File: src/rtl/transmitter_if.sv
// rtl/transmitter_if.sv - core-side and inter-board link signals of the transmitter
interface transmitter_if #(
    parameter int n = 18
);
    logic [n-1:0] data_in;
    logic         send;
    logic         ready;
    logic         done;
    logic         error;
    logic         wire_ack;
    logic         wire_req;
    logic [5:0]   wire_data_deliver;

    // The transmitter end: takes the datagram and ack, drives status and the link.
    modport master (
        input  data_in,
        input  send,
        input  wire_ack,
        output ready,
        output done,
        output error,
        output wire_req,
        output wire_data_deliver
    );

    // The environment end: main board core plus the remote receiver.
    modport slave (
        output data_in,
        output send,
        output wire_ack,
        input  ready,
        input  done,
        input  error,
        input  wire_req,
        input  wire_data_deliver
    );
endinterface

File: src/rtl/transmitter.sv
// rtl/transmitter.sv - serialises an n-bit datagram into 6-bit chunks over a four-phase req/ack link
module transmitter #(
    parameter int n            = 18,
    parameter int SETUP_CYCLES = 4,
    parameter int TIMEOUT      = 65535
) (
    input  logic          clk,
    input  logic          rst,
    transmitter_if.master bus
);
    localparam int NUM_CHUNKS = (n + 5) / 6;
    localparam int PAD_W      = NUM_CHUNKS * 6;
    localparam int IDX_W      = $clog2(NUM_CHUNKS) + 1;
    localparam int CNT_MAX    = (SETUP_CYCLES > TIMEOUT) ? SETUP_CYCLES : TIMEOUT;
    localparam int CNT_W      = (CNT_MAX < 1) ? 1 : $clog2(CNT_MAX + 1);

    localparam logic [IDX_W-1:0] LAST_IDX     = IDX_W'(NUM_CHUNKS - 1);
    localparam logic [CNT_W-1:0] SETUP_LAST   = CNT_W'(SETUP_CYCLES);
    localparam logic [CNT_W-1:0] TIMEOUT_LAST = CNT_W'((TIMEOUT == 0) ? 0 : TIMEOUT - 1);
    localparam logic [CNT_W-1:0] CNT_SAT      = CNT_W'(CNT_MAX);
    localparam bit               TIMEOUT_EN   = (TIMEOUT != 0);

    typedef enum logic [1:0] {
        IDLE,
        SETUP,
        WAIT_ACK_HI,
        WAIT_ACK_LO
    } state_t;

    state_t             state, state_n;
    logic [PAD_W-1:0]   shift_buf, shift_buf_n;
    logic [PAD_W-1:0]   padded;
    logic [IDX_W-1:0]   idx, idx_n;
    logic [CNT_W-1:0]   cnt, cnt_n, cnt_inc;
    logic               req_n;
    logic               ready_n;
    logic               done_n;
    logic               error_n;
    logic [5:0]         data_n;
    logic               ack_meta;
    logic               ack_s;

    // Zero-extend the datagram so the top chunk carries zeros above bit n-1.
    always_comb begin
        padded         = '0;
        padded[n-1:0]  = bus.data_in;
    end

    // Wait/setup counter holds at its ceiling instead of wrapping.
    assign cnt_inc = (cnt == CNT_SAT) ? cnt : cnt + 1'b1;

    // Two-flop synchroniser for the asynchronous ack from the other board.
    always_ff @(posedge clk or posedge rst) begin
        if (rst) begin
            ack_meta <= 1'b0;
            ack_s    <= 1'b0;
        end else begin
            ack_meta <= bus.wire_ack;
            ack_s    <= ack_meta;
        end
    end

    // Next-state and next-output logic for the handshake sequencer.
    always_comb begin
        state_n     = state;
        shift_buf_n = shift_buf;
        idx_n       = idx;
        cnt_n       = cnt_inc;
        req_n       = bus.wire_req;
        data_n      = bus.wire_data_deliver;
        done_n      = 1'b0;
        error_n     = 1'b0;

        unique case (state)
            IDLE: begin
                cnt_n = '0;
                if (bus.send) begin
                    shift_buf_n = padded;
                    idx_n       = '0;
                    data_n      = padded[5:0];
                    state_n     = SETUP;
                end
            end

            SETUP: begin
                // Ack level is deliberately ignored here; only the count matters.
                if (cnt == SETUP_LAST) begin
                    req_n   = 1'b1;
                    cnt_n   = '0;
                    state_n = WAIT_ACK_HI;
                end
            end

            WAIT_ACK_HI: begin
                if (ack_s) begin
                    req_n   = 1'b0;
                    cnt_n   = '0;
                    state_n = WAIT_ACK_LO;
                end else if (TIMEOUT_EN && (cnt == TIMEOUT_LAST)) begin
                    error_n = 1'b1;
                    req_n   = 1'b0;
                    data_n  = '0;
                    cnt_n   = '0;
                    state_n = IDLE;
                end
            end

            WAIT_ACK_LO: begin
                if (!ack_s) begin
                    cnt_n = '0;
                    if (idx == LAST_IDX) begin
                        done_n  = 1'b1;
                        data_n  = '0;
                        state_n = IDLE;
                    end else begin
                        idx_n       = idx + 1'b1;
                        shift_buf_n = shift_buf >> 6;
                        data_n      = shift_buf_n[5:0];
                        state_n     = SETUP;
                    end
                end else if (TIMEOUT_EN && (cnt == TIMEOUT_LAST)) begin
                    error_n = 1'b1;
                    req_n   = 1'b0;
                    data_n  = '0;
                    cnt_n   = '0;
                    state_n = IDLE;
                end
            end

            default: begin
                req_n   = 1'b0;
                data_n  = '0;
                cnt_n   = '0;
                state_n = IDLE;
            end
        endcase

        ready_n = (state_n == IDLE);
    end

    // State, datapath and registered outputs; reset drops req at once.
    always_ff @(posedge clk or posedge rst) begin
        if (rst) begin
            state                 <= IDLE;
            shift_buf             <= '0;
            idx                   <= '0;
            cnt                   <= '0;
            bus.wire_req          <= 1'b0;
            bus.wire_data_deliver <= '0;
            bus.ready             <= 1'b1;
            bus.done              <= 1'b0;
            bus.error             <= 1'b0;
        end else begin
            state                 <= state_n;
            shift_buf             <= shift_buf_n;
            idx                   <= idx_n;
            cnt                   <= cnt_n;
            bus.wire_req          <= req_n;
            bus.wire_data_deliver <= data_n;
            bus.ready             <= ready_n;
            bus.done              <= done_n;
            bus.error             <= error_n;
        end
    end
endmodule

File: src/flat_wrapper.sv
// flat-port wrapper written by rule: the top's interface ports become plain ports
module transmitter_flat 
#(
    parameter int n            = 18,
    parameter int SETUP_CYCLES = 4,
    parameter int TIMEOUT      = 65535
)
  (clk, rst, bus_data_in, bus_send, bus_wire_ack, bus_ready, bus_done, bus_error, bus_wire_req, bus_wire_data_deliver);
  transmitter_if #(.n(n)) bus_i ();
  input  logic clk;
  input  logic rst;
  input wire logic [$bits(bus_i.data_in)-1:0] bus_data_in;
  input wire logic [$bits(bus_i.send)-1:0] bus_send;
  input wire logic [$bits(bus_i.wire_ack)-1:0] bus_wire_ack;
  output wire logic [$bits(bus_i.ready)-1:0] bus_ready;
  output wire logic [$bits(bus_i.done)-1:0] bus_done;
  output wire logic [$bits(bus_i.error)-1:0] bus_error;
  output wire logic [$bits(bus_i.wire_req)-1:0] bus_wire_req;
  output wire logic [$bits(bus_i.wire_data_deliver)-1:0] bus_wire_data_deliver;
  assign bus_i.data_in = bus_data_in;
  assign bus_i.send = bus_send;
  assign bus_i.wire_ack = bus_wire_ack;
  assign bus_ready = bus_i.ready;
  assign bus_done = bus_i.done;
  assign bus_error = bus_i.error;
  assign bus_wire_req = bus_i.wire_req;
  assign bus_wire_data_deliver = bus_i.wire_data_deliver;
  transmitter #(.n(n), .SETUP_CYCLES(SETUP_CYCLES), .TIMEOUT(TIMEOUT)) u_core (.clk(clk), .rst(rst), .bus(bus_i));
endmodule
File: config.mk
export PLATFORM = ihp-sg13g2
export DESIGN_NAME = transmitter_flat
export DESIGN_NICKNAME = d
export VERILOG_FILES = /design/src/rtl/transmitter_if.sv /design/src/rtl/transmitter.sv /design/src/flat_wrapper.sv
export SDC_FILE = /design/constraint.sdc
export NUM_CORES = 1
export LEC_CHECK = 0
export ABC_AREA = 1
export BUFFER_PORTS_ARGS = -buffer_cell sg13g2_buf_4
export CAP_MARGIN = 20
export CORE_MARGIN = 17
export CORE_UTILIZATION = 56
export DETAILED_ROUTE_END_ITERATION = 16
export PLACE_DENSITY = 0.8
export SYNTH_ARGS = -nofsm -noshare
export SYNTH_HDL_FRONTEND = slang
export SYNTH_SLANG_ARGS = --single-unit
export TNS_END_PERCENT = 1
File: constraint.sdc
create_clock -name clk -period 1.46 [get_ports clk]
set_input_delay 0.146 -clock clk [delete_from_list [all_inputs] [get_ports clk]]
set_output_delay 0.146 -clock clk [all_outputs]
set_load 0.03 [all_outputs]
==> impl_metrics.ini <==
[drt]
dr_wl_metal4_microns = 119
post-route-drc-count = 0
wl_per_cell_microns = 20.2
drt_iter0_drc = 66
vias = 1689
antenna_left = 0
top_layer_used = Metal4
wl_metal3_microns = 2630
via_per_inst = 5.59
wl_metal2_microns = 3350
routed_wl_microns = 6100
dr.pass1.iters = 4

[final_layout]
diodes = 0
nFillCells = 318
areaGrowthSynthToFinish_pct = 18.6
num-nets-final = 323
final_area_sq_um = 4580
layout-drive-gt1-share = 0.192

[die]
initial_utilization = 0.589
core_area_sq_um = 6550
die-area_sq_um = 13700
chipWidth_microns = 117
nWellTaps = 0
die_h_microns = 117
rows = 21
boundaryPins = 32

[global_route]
antenna_found_initial = 0
gr-total-overflow = 0
grt_pass1_wl_microns = 10100
first_global_vias = 1805
grt_usage = 0.0659
grt_max_degree = 9

[worst_hold_path]
hold_path_class = in2reg

[timing]
drv_slew = 0
timing.final.crit_period_ns = 1.30
worst_pin_slew_ns = 0.234
fanout_violations = 0
rsz0062_at_grt = false
timing.final.crit_share = 0.887
relSlewSlack = 0.907
hold_violations = 0
tns_ns = 0
final-setup-viol-count = 0
finClkSkew_ns = 0.00382
max_freq_mhz = 772

[power]
cellPowerDensity_nw_per_um2 = 822
internal_power_mw = 2.78
p_comb_frac = 0.260
switching_share = 0.260
power_frac_seq = 0.608
p_leak_nw = 149
power.switching_mw = 0.979
vdd_drop_max_mv = 6.22
clockPowerShare = 0.132

[synth]
syn-cell-area_sq_um = 3860
synth_cell_type_count = 25
yosysSeqAreaShare = 0.571
synth.avg_cell_area_sq_um = 15.8
synthCells = 244
synth_nets = 266
ys_warn_count = 1
ys_seq_elements = 45
synth_top_flop_cell = dfrbpq_1

[setup_path]
reg2reg_to = u_core.cnt[11]
critPathLaunchType = flop
r2r-start = u_core.cnt[9]
crit_end = u_core.cnt[11]
critPathRequiredTime_ns = 1.56
cp-end-kind = flop
r2r_cells = 8
path_class = reg2reg
rrSetupSlack_ns = 0.16
crit_start = u_core.cnt[9]
worstPathArrival_ns = 1.40
cp_max_fo = 8

[clock_tree]
cts_resized = 0
clock-sinks = 45
clk_pin_slew_ns = 0.04
cts_tree = built
htreeDepth = 3
cts_root_buf = buf_4
insertion_delay_ns = 0.23
cts_buffers = 9
cts_buffer_depth = 2

[run]
max_cap_viol_count = 0

[placed_design]
place_area_sq_um = 4380
routabilityCongestion = 0.467
io_buffers = 31
dp_hpwl_microns = 4760

[status]
run_status = completed
## what timing repair did
action                                  CTS  global route
endpoints found under the setup margin    0             1
hold buffers                              1             0
setup buffers                             0             5
hold endpoints to repair                  1             0
## sequential cells by signal (all words and copies together) (netlist names)
name,flops
u_core.cnt,16
u_core.shift_buf,12
u_core.bus.wire_data_deliver,6
u_core.idx,3
u_core.state,2
u_core.ack_meta,1
u_core.ack_s,1
u_core.bus.done,1
u_core.bus.error,1
u_core.bus.ready,1
u_core.bus.wire_req,1
## critical path: stages, from the launching register on
cell and delay [ns]:
dfrbpq_1 0.24, nand3_1 0.19, inv_1 0.08, nand2_2 0.09, nor2_2 0.09, nor2_1 0.10
a21oi_2 0.15, buf_2 0.17, a21oi_1 0.06
## final cells by class
type	instances	area, sq um	share of cell area
inverters	40	227	0.0496
flip-flops and latches	45	2200	0.482
clock inverters	3	16.3	0.00357
clock buffers	9	131	0.0285
multi-input cells	154	1390	0.303
repair buffers	51	610	0.133
## cells in the mapped netlist, types with 2 or more instances
| library cell | n | share of area |
|---|---|---|
| nand2_2 | 3 | 0.0085 |
| o21ai_1 | 20 | 0.047 |
| nand2b_1 | 2 | 0.0047 |
| a21oi_2 | 3 | 0.011 |
| nor2_2 | 4 | 0.011 |
| xnor2_1 | 5 | 0.019 |
| dfrbpq_1 | 45 | 0.57 |
| nor2_1 | 19 | 0.036 |
| nor3_1 | 5 | 0.012 |
| inv_1 | 37 | 0.052 |
| nand3_1 | 15 | 0.035 |
| inv_2 | 2 | 0.0038 |
| buf_2 | 2 | 0.0047 |
| a22oi_1 | 10 | 0.028 |
| nor3_2 | 2 | 0.0085 |
| buf_1 | 3 | 0.0056 |
| nand2_1 | 43 | 0.081 |
| nor4_1 | 3 | 0.0085 |
| a21oi_1 | 15 | 0.035 |
## cell usage in the layout (no fill, tap or decap)
| master | n |
|---|---|
| nor4_1 | 3 |
| inv_4 | 1 |
| dlygate4sd3_1 | 1 |
| dfrbpq_1 | 45 |
| nand3b_1 | 1 |
| a21oi_2 | 3 |
| nand2_1 | 43 |
| or2_1 | 1 |
| buf_4 | 40 |
| nand2b_1 | 2 |
| and2_1 | 1 |
| nor2_2 | 4 |
| xnor2_1 | 5 |
| buf_1 | 16 |
| nor3_1 | 5 |
| a22oi_1 | 10 |
| o21ai_1 | 20 |
| nor2_1 | 19 |
| xor2_1 | 1 |
| inv_1 | 40 |
| nor3_2 | 2 |
| nand2_2 | 3 |
| inv_2 | 2 |
| buf_2 | 3 |
| nand3_1 | 15 |
| a21oi_1 | 15 |
| nor2b_1 | 1 |
## stage by stage
step	utilization	instances	total power, mW	hold slack [ns]	setup WS [ns]
6_report	0.698	302	3.76	0.0862	0.164
5_1_grt	0.698	302	3.98	0.0701	0.0433
4_1_cts	0.693	297	3.74	0.0766	0.131
3_3_place_gp	0.668	284	3.23	0.186	0.177
2_1_floorplan	-	244	2.93	0.178	0.321
3_5_place_dp	0.668	284	3.25	0.189	0.149
## power by group through the flow
stage | registers [mW] | logic, mW | clock network [mW]
after floorplan | 2.35 | 0.580 | 0
after global placement | 2.30 | 0.921 | 0
after detailed placement | 2.31 | 0.934 | 0
after CTS | 2.29 | 0.940 | 0.509
after global routing | 2.31 | 1.11 | 0.558
final | 2.29 | 0.976 | 0.496
## cell families (layout without fill, tap and decap cells)
logic type / Yosys count / count (layout) / synth area share
and+or+nand+nor: 100 / 100 / 0.215
AOI/OAI and AO/OA: 48 / 48 / 0.122
DFF: 45 / 45 / 0.571
buffers and inverters: 45 / 103 / 0.0691
xor gates and xnor gates: 6 / 6 / 0.0226
## worst min path at each step
stage	startpoint	end	slack, ns	depth (start not counted)
floorplan	bus_wire_ack	u_core.ack_meta	0.18	0
global placement	u_core.ack_meta	u_core.ack_s	0.19	0
detailed placement	u_core.ack_meta	u_core.ack_s	0.19	0
CTS	bus_data_in[13]	u_core.shift_buf[13]	0.08	3
global route	bus_data_in[13]	u_core.shift_buf[13]	0.07	3
finish	bus_data_in[15]	u_core.shift_buf[15]	0.09	3
## layer usage
layer / vias to the layer above / GRT usage
Metal5: - / 0
Metal4: 0 / 0
Metal3: 20 / 0.106
Metal2: 729 / 0.164
Metal1: 940 / -
Power figures use the tool's default switching activity.
